### config.mk
export PLATFORM = ihp-sg13g2
export DESIGN_NAME = pcie_trans_mvc
export DESIGN_NICKNAME = d
export VERILOG_FILES = /design/src/rtl/pcie_trans_mvc.sv
export SDC_FILE = /design/constraint.sdc
export NUM_CORES = 1
export LEC_CHECK = 0
export ABC_AREA = 1
export ABC_CLOCK_PERIOD_IN_PS = 1850
export BUFFER_PORTS_ARGS = -buffer_cell sg13g2_buf_1
export CAP_MARGIN = 20
export CORE_MARGIN = 22
export CORE_UTILIZATION = 40
export CTS_CLUSTER_SIZE = 5
export DETAILED_ROUTE_END_ITERATION = 8
export MAX_ROUTING_LAYER = Metal4
export PLACE_DENSITY = 0.61
export SYNTH_ARGS = -nofsm -noshare
export SYNTH_HDL_FRONTEND = slang
export SYNTH_SLANG_ARGS = --single-unit
### constraint.sdc
create_clock -name clk -period 1.85 [get_ports clk]
set_input_delay 0.37 -clock clk [delete_from_list [all_inputs] [get_ports clk]]
set_output_delay 0.37 -clock clk [all_outputs]
set_load 0.005 [all_outputs]
### src/rtl/pcie_trans_mvc.sv
`default_nettype none
// +-----------------------------------------------------------------------------+
// | Module  : pcie_trans_mvc                                                    |
// | Purpose : main FIFO -> NUM_VC VC FIFOs -> two destination output registers  |
// |           with control FSM and programmable pause thresholds.               |
// |           Define ARB_RR_EN for a round-robin arbiter (default: VC0 first).  |
// | Revision: 1.0 - initial parametrised release                                |
// +-----------------------------------------------------------------------------+
module pcie_trans_mvc #(
  parameter int DATA_W    = 6,
  parameter int NUM_VC    = 2,
  parameter int MF_DEPTH  = 4,
  parameter int VC_DEPTH  = 16,
  parameter int MF_TH_DEF = 3,
  parameter int VC_TH_DEF = 12
) (
  input  logic                        clk,
  input  logic                        reset,
  input  logic                        init,
  input  logic [$clog2(MF_DEPTH):0]   umbral_mf,
  input  logic [$clog2(VC_DEPTH):0]   umbral_vc,
  input  logic                        push,
  input  logic [DATA_W-1:0]           data_in,
  input  logic                        ready_0,
  input  logic                        ready_1,
  output logic [DATA_W-1:0]           data_out0,
  output logic [DATA_W-1:0]           data_out1,
  output logic                        valid_0,
  output logic                        valid_1,
  output logic                        pausa_mf,
  output logic [NUM_VC-1:0]           pausa_vc,
  output logic                        active_out,
  output logic                        idle_out,
  output logic                        error_out,
  output logic [NUM_VC:0]             error_id
);

  localparam int VCW  = $clog2(NUM_VC);
  localparam int MFAW = $clog2(MF_DEPTH);
  localparam int VCAW = $clog2(VC_DEPTH);
  localparam logic [MFAW:0] MF_FULL = (MFAW+1)'(MF_DEPTH);
  localparam logic [VCAW:0] VC_FULL = (VCAW+1)'(VC_DEPTH);

  localparam logic [2:0] S_RESET  = 3'd0;
  localparam logic [2:0] S_INIT   = 3'd1;
  localparam logic [2:0] S_IDLE   = 3'd2;
  localparam logic [2:0] S_ACTIVE = 3'd3;
  localparam logic [2:0] S_ERROR  = 3'd4;

  logic [2:0]        state_q, state_d;
  logic [MFAW:0]     th_mf_q, th_mf_d;
  logic [VCAW:0]     th_vc_q, th_vc_d;
  logic [DATA_W-1:0] mf_mem_q [MF_DEPTH];
  logic [MFAW-1:0]   mf_wr_q, mf_wr_d, mf_rd_q, mf_rd_d;
  logic [MFAW:0]     mf_count_q, mf_count_d;
  logic [DATA_W-1:0] vc_mem_q [NUM_VC][VC_DEPTH];
  logic [VCAW-1:0]   vc_wr_q [NUM_VC];
  logic [VCAW-1:0]   vc_wr_d [NUM_VC];
  logic [VCAW-1:0]   vc_rd_q [NUM_VC];
  logic [VCAW-1:0]   vc_rd_d [NUM_VC];
  logic [VCAW:0]     vc_count_q [NUM_VC];
  logic [VCAW:0]     vc_count_d [NUM_VC];
  logic [DATA_W-1:0] out_q [2];
  logic [DATA_W-1:0] out_d [2];
  logic [1:0]        valid_q, valid_d;
  logic [NUM_VC:0]   error_id_q, error_id_d;
`ifdef ARB_RR_EN
  logic [VCW-1:0]    rr_ptr_q, rr_ptr_d;
  logic [VCW-1:0]    rr_idx;
`endif

  logic              run, mf_full, mf_pop, mf_push_ok, mf_err, any_busy;
  logic [DATA_W-1:0] mf_head;
  logic [VCW-1:0]    head_vc;
  logic [NUM_VC-1:0] vc_pause, vc_elig, vc_hit, vc_pop, vc_wr, vc_err, vc_dest;
  logic [DATA_W-1:0] vc_head [NUM_VC];
  logic [1:0]        rdy, dst_free;
  logic              gnt_valid, gnt_dest;
  logic [VCW-1:0]    gnt_vc;

  // Dispatch: the MF head moves to its VC unless that VC is paused (no bypass)
  always_comb begin
    run = (state_q == S_IDLE) || (state_q == S_ACTIVE);
    for (int k = 0; k < NUM_VC; k++) vc_pause[k] = vc_count_q[k] >= th_vc_q;
    mf_full    = mf_count_q == MF_FULL;
    mf_head    = mf_mem_q[mf_rd_q];
    head_vc    = mf_head[DATA_W-1 -: VCW];
    mf_pop     = run && (mf_count_q != '0) && !vc_pause[head_vc];
    mf_push_ok = run && push && (!mf_full || mf_pop);
    mf_err     = run && push && mf_full && !mf_pop;
  end

  always_comb begin
    rdy      = {ready_1, ready_0};
    dst_free = ~valid_q | rdy;
    for (int k = 0; k < NUM_VC; k++) begin
      vc_head[k] = vc_mem_q[k][vc_rd_q[k]];
      vc_dest[k] = vc_head[k][DATA_W-1-VCW];
      vc_elig[k] = run && (vc_count_q[k] != '0) && dst_free[vc_dest[k]];
    end
    gnt_valid = 1'b0;
    gnt_vc    = '0;
`ifdef ARB_RR_EN
    rr_idx = '0;
    // Descending walk so the candidate closest to the pointer is written last
    for (int i = NUM_VC-1; i >= 0; i--) begin
      rr_idx = rr_ptr_q + VCW'(i);
      if (vc_elig[rr_idx]) begin
        gnt_valid = 1'b1;
        gnt_vc    = rr_idx;
      end
    end
`else
    for (int k = NUM_VC-1; k >= 0; k--) begin
      if (vc_elig[k]) begin
        gnt_valid = 1'b1;
        gnt_vc    = VCW'(k);
      end
    end
`endif
    gnt_dest = vc_dest[gnt_vc];
  end

  always_comb begin
    th_mf_d    = (state_q == S_INIT) ? umbral_mf : th_mf_q;
    th_vc_d    = (state_q == S_INIT) ? umbral_vc : th_vc_q;
    mf_wr_d    = mf_push_ok ? mf_wr_q + MFAW'(1) : mf_wr_q;
    mf_rd_d    = mf_pop ? mf_rd_q + MFAW'(1) : mf_rd_q;
    mf_count_d = mf_count_q;
    if (mf_push_ok && !mf_pop)      mf_count_d = mf_count_q + (MFAW+1)'(1);
    else if (!mf_push_ok && mf_pop) mf_count_d = mf_count_q - (MFAW+1)'(1);
    any_busy = (mf_count_q != '0) || (valid_q != 2'b00);
    for (int k = 0; k < NUM_VC; k++) begin
      vc_hit[k]     = mf_pop && (head_vc == VCW'(k));
      vc_pop[k]     = gnt_valid && (gnt_vc == VCW'(k));
      vc_wr[k]      = vc_hit[k] && ((vc_count_q[k] != VC_FULL) || vc_pop[k]);
      vc_err[k]     = vc_hit[k] && (vc_count_q[k] == VC_FULL) && !vc_pop[k];
      vc_wr_d[k]    = vc_wr[k] ? vc_wr_q[k] + VCAW'(1) : vc_wr_q[k];
      vc_rd_d[k]    = vc_pop[k] ? vc_rd_q[k] + VCAW'(1) : vc_rd_q[k];
      vc_count_d[k] = vc_count_q[k];
      if (vc_wr[k] && !vc_pop[k])      vc_count_d[k] = vc_count_q[k] + (VCAW+1)'(1);
      else if (!vc_wr[k] && vc_pop[k]) vc_count_d[k] = vc_count_q[k] - (VCAW+1)'(1);
      if (vc_count_q[k] != '0) any_busy = 1'b1;
    end
    error_id_d = error_id_q | {vc_err, mf_err};
    // Output registers only move in IDLE/ACTIVE; INIT and ERROR hold them
    for (int d = 0; d < 2; d++) begin
      out_d[d]   = out_q[d];
      valid_d[d] = valid_q[d];
      if (run) begin
        if (gnt_valid && (gnt_dest == d[0])) begin
          out_d[d]   = vc_head[gnt_vc];
          valid_d[d] = 1'b1;
        end else if (rdy[d]) begin
          valid_d[d] = 1'b0;
        end
      end
    end
`ifdef ARB_RR_EN
    rr_ptr_d = gnt_valid ? gnt_vc + VCW'(1) : rr_ptr_q;
`endif
  end

  always_comb begin
    state_d = state_q;
    case (state_q)
      S_RESET:           state_d = S_INIT;
      S_INIT:            if (!init) state_d = S_IDLE;
      S_IDLE, S_ACTIVE:  state_d = init ? S_INIT : (any_busy ? S_ACTIVE : S_IDLE);
      S_ERROR:           state_d = S_ERROR;
      default:           state_d = S_RESET;
    endcase
    if ((state_q != S_ERROR) && (mf_err || (vc_err != '0))) state_d = S_ERROR;
  end

  always_comb begin
    idle_out   = state_q == S_IDLE;
    active_out = state_q == S_ACTIVE;
    error_out  = state_q == S_ERROR;
  end

  always_ff @(posedge clk) begin
    if (reset) state_q <= S_RESET;
    else       state_q <= state_d;
  end

  always_ff @(posedge clk) begin
    if (reset) begin
      th_mf_q    <= (MFAW+1)'(MF_TH_DEF);
      th_vc_q    <= (VCAW+1)'(VC_TH_DEF);
      mf_wr_q    <= '0;
      mf_rd_q    <= '0;
      mf_count_q <= '0;
      valid_q    <= '0;
      error_id_q <= '0;
      for (int k = 0; k < NUM_VC; k++) begin
        vc_wr_q[k]    <= '0;
        vc_rd_q[k]    <= '0;
        vc_count_q[k] <= '0;
      end
      for (int d = 0; d < 2; d++) out_q[d] <= '0;
`ifdef ARB_RR_EN
      rr_ptr_q   <= '0;
`endif
    end else begin
      th_mf_q    <= th_mf_d;
      th_vc_q    <= th_vc_d;
      mf_wr_q    <= mf_wr_d;
      mf_rd_q    <= mf_rd_d;
      mf_count_q <= mf_count_d;
      valid_q    <= valid_d;
      error_id_q <= error_id_d;
      for (int k = 0; k < NUM_VC; k++) begin
        vc_wr_q[k]    <= vc_wr_d[k];
        vc_rd_q[k]    <= vc_rd_d[k];
        vc_count_q[k] <= vc_count_d[k];
      end
      for (int d = 0; d < 2; d++) out_q[d] <= out_d[d];
`ifdef ARB_RR_EN
      rr_ptr_q   <= rr_ptr_d;
`endif
    end
  end

  // Storage needs no reset: occupancy counters define validity
  always_ff @(posedge clk) begin
    if (mf_push_ok) mf_mem_q[mf_wr_q] <= data_in;
    for (int k = 0; k < NUM_VC; k++) begin
      if (vc_wr[k]) vc_mem_q[k][vc_wr_q[k]] <= mf_head;
    end
  end

  assign data_out0 = out_q[0];
  assign data_out1 = out_q[1];
  assign valid_0   = valid_q[0];
  assign valid_1   = valid_q[1];
  assign pausa_mf  = mf_count_q >= th_mf_q;
  assign pausa_vc  = vc_pause;
  assign error_id  = error_id_q;

endmodule
`default_nettype wire

==> results of run 1 <==
worst min-delay path by stage:
stage,depth (start not counted),from,endpoint,slack [ns]
2_1_floorplan,2,vc_mem_q[0][17],vc_mem_q[0][17],0.25
3_3_place_gp,2,vc_mem_q[0][17],vc_mem_q[0][17],0.26
3_5_place_dp,1,vc_mem_q[0][71],vc_mem_q[0][71],0.27
4_1_cts,3,umbral_vc[1],th_vc_q[1],0.18
5_1_grt,3,umbral_vc[1],th_vc_q[1],0.18
6_report,3,umbral_vc[1],th_vc_q[1],0.21
cell type report:
type                       instances  area [um2]
clock inverter                     1       5.443
sequential                       279       13680
timing repair buffer             341        3257
clock buffer                      65        2752
multi-input combinational       1090        9656
tie                              279        2025
fill                            3514       29000
inverter                         102       602.4
tightest hold or removal path: cells and delay by family:
kind            cells  cell delay (ns)
compound gates      1             0.05
buf+inv             2             0.08
power breakdown:
group | switching [mW] | internal, mW | total [mW]
registers | 0.0585 | 8.34 | 8.40
clock network | 2.05 | 4.71 | 6.76
logic | 0.684 | 0.295 | 0.979
logic make-up (layout without fill, tap and decap cells):
| logic type | count (synthesis) | after routing | share of synthesized area |
|---|---|---|---|
| other cells | 1 | 279 | 0.0002943 |
| buf+inv | 206 | 509 | 0.06696 |
| compound gates | 391 | 391 | 0.1469 |
| xor+xnor | 6 | 6 | 0.003532 |
| mux | 1 | 1 | 0.0007359 |
| flops | 279 | 279 | 0.5543 |
| simple gates | 692 | 692 | 0.2272 |
Yosys cell counts, drive strengths merged, types with 4 or more instances:
| cell | number |
|---|---|
| a21oi | 119 |
| a221oi | 6 |
| a22oi | 21 |
| and2 | 15 |
| buf | 104 |
| dfrbpq | 279 |
| inv | 102 |
| nand2 | 333 |
| nand2b | 82 |
| nand3 | 89 |
| nand4 | 5 |
| nor2 | 114 |
| nor2b | 23 |
| nor3 | 25 |
| nor4 | 4 |
| o21ai | 245 |
| xnor2 | 6 |
per-stage QoR:
stage / hold WS (ns) / cells / power (mW) / instance area, um2
after global routing: 0.1806 / 2157 / 16.58 / 31970
after global placement: 0.2617 / 2056 / 9.403 / 28260
after floorplan: 0.2485 / 1854 / 8.990 / 26680
after detailed placement: 0.2727 / 2056 / 9.412 / 28260
final: 0.2117 / 2157 / 16.14 / 31970
after CTS: 0.1800 / 2136 / 16.18 / 31230
sequential cells by signal, summed over array words and instances (netlist names), 5 cells and up, named ones only:
| name | flops |
|---|---|
| mf_mem_q | 24 |
| out_q | 12 |
| th_vc_q | 5 |
| vc_count_q | 10 |
| vc_mem_q | 192 |
| vc_rd_q | 8 |
| vc_wr_q | 8 |
routing by layer:
metal	vias up	wire, um	track usage	share of wire
Metal1	6306	-	-	-
Metal5	-	0	-	0
Metal2	5231	26320	0.1803	0.52
Metal3	199	22670	0.1262	0.45
Metal4	0	1191	0.0007587	0.024
repair_timing:
item	CTS	global route
gates resized for setup	24	128
setup endpoints to repair	190	247
setup buffers	14	28
cloned	0	0
hold buffers	0	0
pin swaps	8	15
==> results.json, run 1 <==
{
  "status": "finished with violations",
  "violations": "setup timing",
  "ff2ff_path_depth": 21,
  "worst-path-buf-inv": 4,
  "layout_commonest_cell": "tiehi",
  "drc": 0,
  "cts_tree": "done",
  "die_w_um": 292.3,
  "critPathKind": "reg2reg",
  "max_cap_violations": 0,
  "crit_end": "vc_count_q[0][4]",
  "nNetsFinal": 2178,
  "root_buffer": "buf_8",
  "finalSetupViolCount": 160,
  "dieArea_um2": 85430,
  "dp_hpwl_um": 38180,
  "drv_slew": 0,
  "routed_wirelength_um": 50190,
  "die_h_um": 292.3,
  "rows": 65,
  "drtIter0Drc": 541,
  "synth_top_area_share": 0.5543,
  "wl_per_cell_um": 23.27,
  "synth_top_cell_by_area": "dfrbpq_1",
  "drv_fanout": 0,
  "yosysWarnings": 1,
  "yosys.cell_types.count": 32,
  "grt_first_pass_wirelength_um": 76910,
  "h-tree-depth": 3,
  "synth_area_leaders": "dfrbpq_1 55%, nand2_1 9.4%, o21ai_1 9.0%",
  "routabilityCongestion": 0.6085,
  "taps": 0,
  "timing.rr.end": "vc_count_q[0][4]",
  "portBuffers": 42,
  "worst_path_dominant_cell_family": "simple AND/OR/NAND/NOR gates",
  "grt_usage": 0.1044,
  "grt_pass1_vias": 11858,
  "crit_chain": "buf_1 -> nor2_2 -> nand2_1 -> nand3_1 -> nor2b_2 -> nor2_2 -> nand2_2 -> nand3_1 -> nand3_1 -> buf_2 -> nand2_2 -> nand2_2 -> buf_8 -> nor2_2 -> buf_1 -> xnor2_1 -> nand2_1 -> nand2b_1 -> nand3_1 -> nand2_1 -> nor2_1",
  "drive_gt1_frac": 0.1428,
  "layout_setup_ws_ns": -0.1044,
  "numCtsBuffers": 65,
  "netlist_area_um2": 24660,
  "slowest_delay_ns": 0.21,
  "synthCells": 1576,
  "antenna_found_initial": 0,
  "max_freq_ghz": 0.5117,
  "coreArea_um2": 60970,
  "ys_seq_area_frac": 0.5543,
  "critPathRequiredTime_ns": 2.06,
  "fin_crit_ns": 1.954,
  "pin_count": 43,
  "crit_slowest_cell": "dfrbpq_2",
  "clk_latency_ns": 0.33,
  "final_cell_mix": "279 x tiehi, 275 x dfrbpq_1, 272 x nand2_1",
  "ys.flop_type": "dfrbpq_1",
  "grt_max_degree": 9,
  "hp-class": "in2reg",
  "num_vias": 11736,
  "endpoint_kind": "flip-flop",
  "postLayoutCoreUtil": 0.5244,
  "worst_pin_slew_ns": 0.5649,
  "crit_path_start": "vc_rd_q[0][0]",
  "finClkSkew_ns": 0.01409,
  "timing.rr.start": "vc_rd_q[0][0]",
  "clk_path_buf_depth": 3,
  "diodes": 0,
  "max_slew_margin": 0.7747,
  "p_per_area_nw_per_um2": 504.8,
  "cts.sinks": 279,
  "cp_num_cells": 21,
  "synthToLayoutAreaGrowth_pct": 29.67,
  "hold_viol": 0,
  "setup_tns_ns": -6.305,
  "ant_nets": 0,
  "irDropWorstVdd_mv": 11.55,
  "firstDrtPassIters": 5,
  "place_ws_ns": -0.1476,
  "cp_max_fo": 5,
  "clk_pin_slew_worst_paths_ns": 0.02,
  "arrival_ns": 2.16,
  "p_leak_nw": 1986,
  "start_util": 0.4044,
  "ys_ff_latch": 279,
  "rrSetupSlack_ns": -0.10,
  "grt-ovfl-total": 0,
  "crit_top_cell": "nand3_1",
  "min_period_over_period": 1.056,
  "cp-start-kind": "flip-flop",
  "vias_per_cell": 5.441,
  "synth.avg_cell_area_um2": 15.65,
  "rsz0062_at_grt": "true"
}
No activity file was read; power rests on OpenSTA's default activity.
==> run 2, diff against run 1 <==
--- a/config.mk
+++ b/config.mk
@@ -9,7 +9,6 @@
 export ABC_CLOCK_PERIOD_IN_PS = 1850
 export BUFFER_PORTS_ARGS = -buffer_cell sg13g2_buf_1
 export CAP_MARGIN = 20
-export CORE_MARGIN = 22
 export CORE_UTILIZATION = 40
 export CTS_CLUSTER_SIZE = 5
 export DETAILED_ROUTE_END_ITERATION = 8
==> run 2 against run 1 <==
  * The run still ends with setup timing unresolved
  * Maximum frequency grew 2.9%
  * Sequential cell count is the same
  * Worst setup slack gained 0.054 ns
  * Clock skew shrank 0.0030 ns
  * Critical endpoint is now vc_mem_q[0][172]
  * Largest cell class unchanged
  * Highest routed layer unchanged
==> results.json, run 2 (synthesis results as in run 1) <==
{
  "routabilityCongestion": 0.6090,
  "hp-class": "in2reg",
  "synthToLayoutAreaGrowth_pct": 31.69,
  "dp_hpwl_um": 37450,
  "num_vias": 11826,
  "endpoint_kind": "flip-flop",
  "grt_usage": 0.1123,
  "max_slew_margin": 0.7946,
  "grt_first_pass_wirelength_um": 77960,
  "p_int_mw": 13.38,
  "finClkSkew_ns": 0.01110,
  "switching_share": 0.1752,
  "die_w_um": 283.3,
  "largest_register_ffs": 192,
  "layout_commonest_cell": "tiehi",
  "clkPwrFrac": 0.419,
  "crit_path_start": "vc_rd_q[0][4]",
  "hp-start": "umbral_vc[1]",
  "cts.sinks": 279,
  "nNetsFinal": 2210,
  "cts_hold_buf": 0,
  "final_cell_mix": "279 x tiehi, 276 x dfrbpq_1, 264 x nand2_1",
  "min_period_over_period": 1.027,
  "numCtsBuffers": 65,
  "clk_pin_slew_worst_paths_ns": 0.02,
  "taps": 0,
  "diodes": 0,
  "clk_path_buf_depth": 3,
  "drc": 0,
  "fill_cells": 3455,
  "critPathRequiredTime_ns": 2.04,
  "drtIter0Drc": 572,
  "pwr-share-comb": 0.064,
  "violations": "setup timing",
  "cts_tree": "done",
  "drv_slew": 0,
  "start_util": 0.4052,
  "place_ws_ns": -0.1511,
  "p_per_area_nw_per_um2": 499.6,
  "vias_per_cell": 5.402,
  "cp-start-kind": "flip-flop",
  "finalNonFillerCells": 2189,
  "arrival_ns": 2.09,
  "p_leak_nw": 1959,
  "cp_max_fo": 7,
  "dieArea_um2": 80250,
  "die_h_um": 283.3,
  "root_buffer": "buf_8",
  "grt_pass1_vias": 12188,
  "wl_per_cell_um": 22.99,
  "firstDrtPassIters": 5,
  "multi_input_area_um2": 9754,
  "p_sw_mw": 2.841,
  "drv_fanout": 0,
  "power.total_mw": 16.22,
  "finalInstanceArea_um2": 32470,
  "whs_ns": 0.2008,
  "critPathKind": "reg2reg",
  "max_cap_violations": 0,
  "portBuffers": 42,
  "status": "finished with violations",
  "finalSetupViolCount": 46,
  "coreArea_um2": 60860,
  "drive_gt1_frac": 0.1512,
  "routed_wirelength_um": 50320,
  "regArea_um2": 13670,
  "h-tree-depth": 3,
  "p_seq_frac": 0.518,
  "irDropWorstVdd_mv": 17.97,
  "grt-ovfl-total": 0,
  "max_freq_ghz": 0.5263,
  "fin_crit_ns": 1.900,
  "grt_max_degree": 9,
  "rows": 65,
  "pin_count": 43,
  "placed_area_um2": 28400,
  "hold_viol": 0,
  "rsz0062_at_grt": "true",
  "worst_pin_slew_ns": 0.5149,
  "ant_nets": 0,
  "antenna_found_initial": 0,
  "post-place-cells": 2064,
  "layout_setup_ws_ns": -0.05000,
  "timing.rr.start": "vc_rd_q[0][4]",
  "clk_latency_ns": 0.34
}
[run 2: layout make-up]
| class | instances | area share |
|---|---|---|
| clock buffer | 65 | 0.08476 |
| clock inverter | 1 | 0.0001676 |
| inverter | 102 | 0.01866 |
| multi-input combinational | 1090 | 0.3004 |
| sequential | 279 | 0.4211 |
| tie | 279 | 0.06236 |
| timing repair buffer | 373 | 0.1126 |
[run 2: stage by stage]
step / utilization / TNS, ns
after global routing: 0.5336 / -21.49
after floorplan: - / 0
after CTS: 0.5162 / -0.3239
final: 0.5336 / -0.9150
after detailed placement: 0.4668 / -11.10
after global placement: 0.4668 / -3.901
[run 2: final timing paths]
| kind | endpoint | slack [ns] | depth (start not counted) |
|---|---|---|---|
| max | vc_mem_q[0][172] | -0.05 | 21 |
| min | th_vc_q[1] | 0.20 | 3 |
| max reg2reg | vc_mem_q[0][172] | -0.05 | 21 |
| min reg2reg | vc_mem_q[0][89] | 0.27 | 2 |
[run 2: metal layers]
metal   GRT usage  vias to the layer above  wire length, um
Metal2     0.1974                     5296            27090
Metal3     0.1332                      151            22260
Metal5          -                        -                0
Metal4  0.0004824                        0              970
Metal1          -                     6379                -
[run 2: timing repair]
item	in CTS	in global routing
gates resized for setup	27	157
endpoints found under the setup margin	191	226
pin swaps	2	34
setup buffers	15	53
[run 2: worst max-delay path: stages, from the launching register on]
cell      delay (ns)
dfrbpq_2        0.22
inv_4           0.07
buf_2           0.09
nand3_1         0.04
nand2_1         0.06
nor2_2          0.07
nand2_2         0.04
nand3_1         0.04
buf_4           0.10
nand2_2         0.07
nand2_2         0.04
nor2b_2         0.10
nand2_2         0.06
nand2_2         0.04
nand2_2         0.10
nor2_2          0.08
nand2_2         0.09
nor2_2          0.10
nand2_2         0.07
buf_8           0.09
buf_1           0.08
o21ai_1         0.09
[run 2: power groups by stage]
stage               sequential [mW]  clock (mW)  combinational (mW)
floorplan                      8.44           0               0.554
global placement               8.46           0               0.984
detailed placement             8.46           0               0.987
CTS                            8.40        6.86                1.00
global route                   8.40        7.13                1.16
finish                         8.40        6.79                1.04
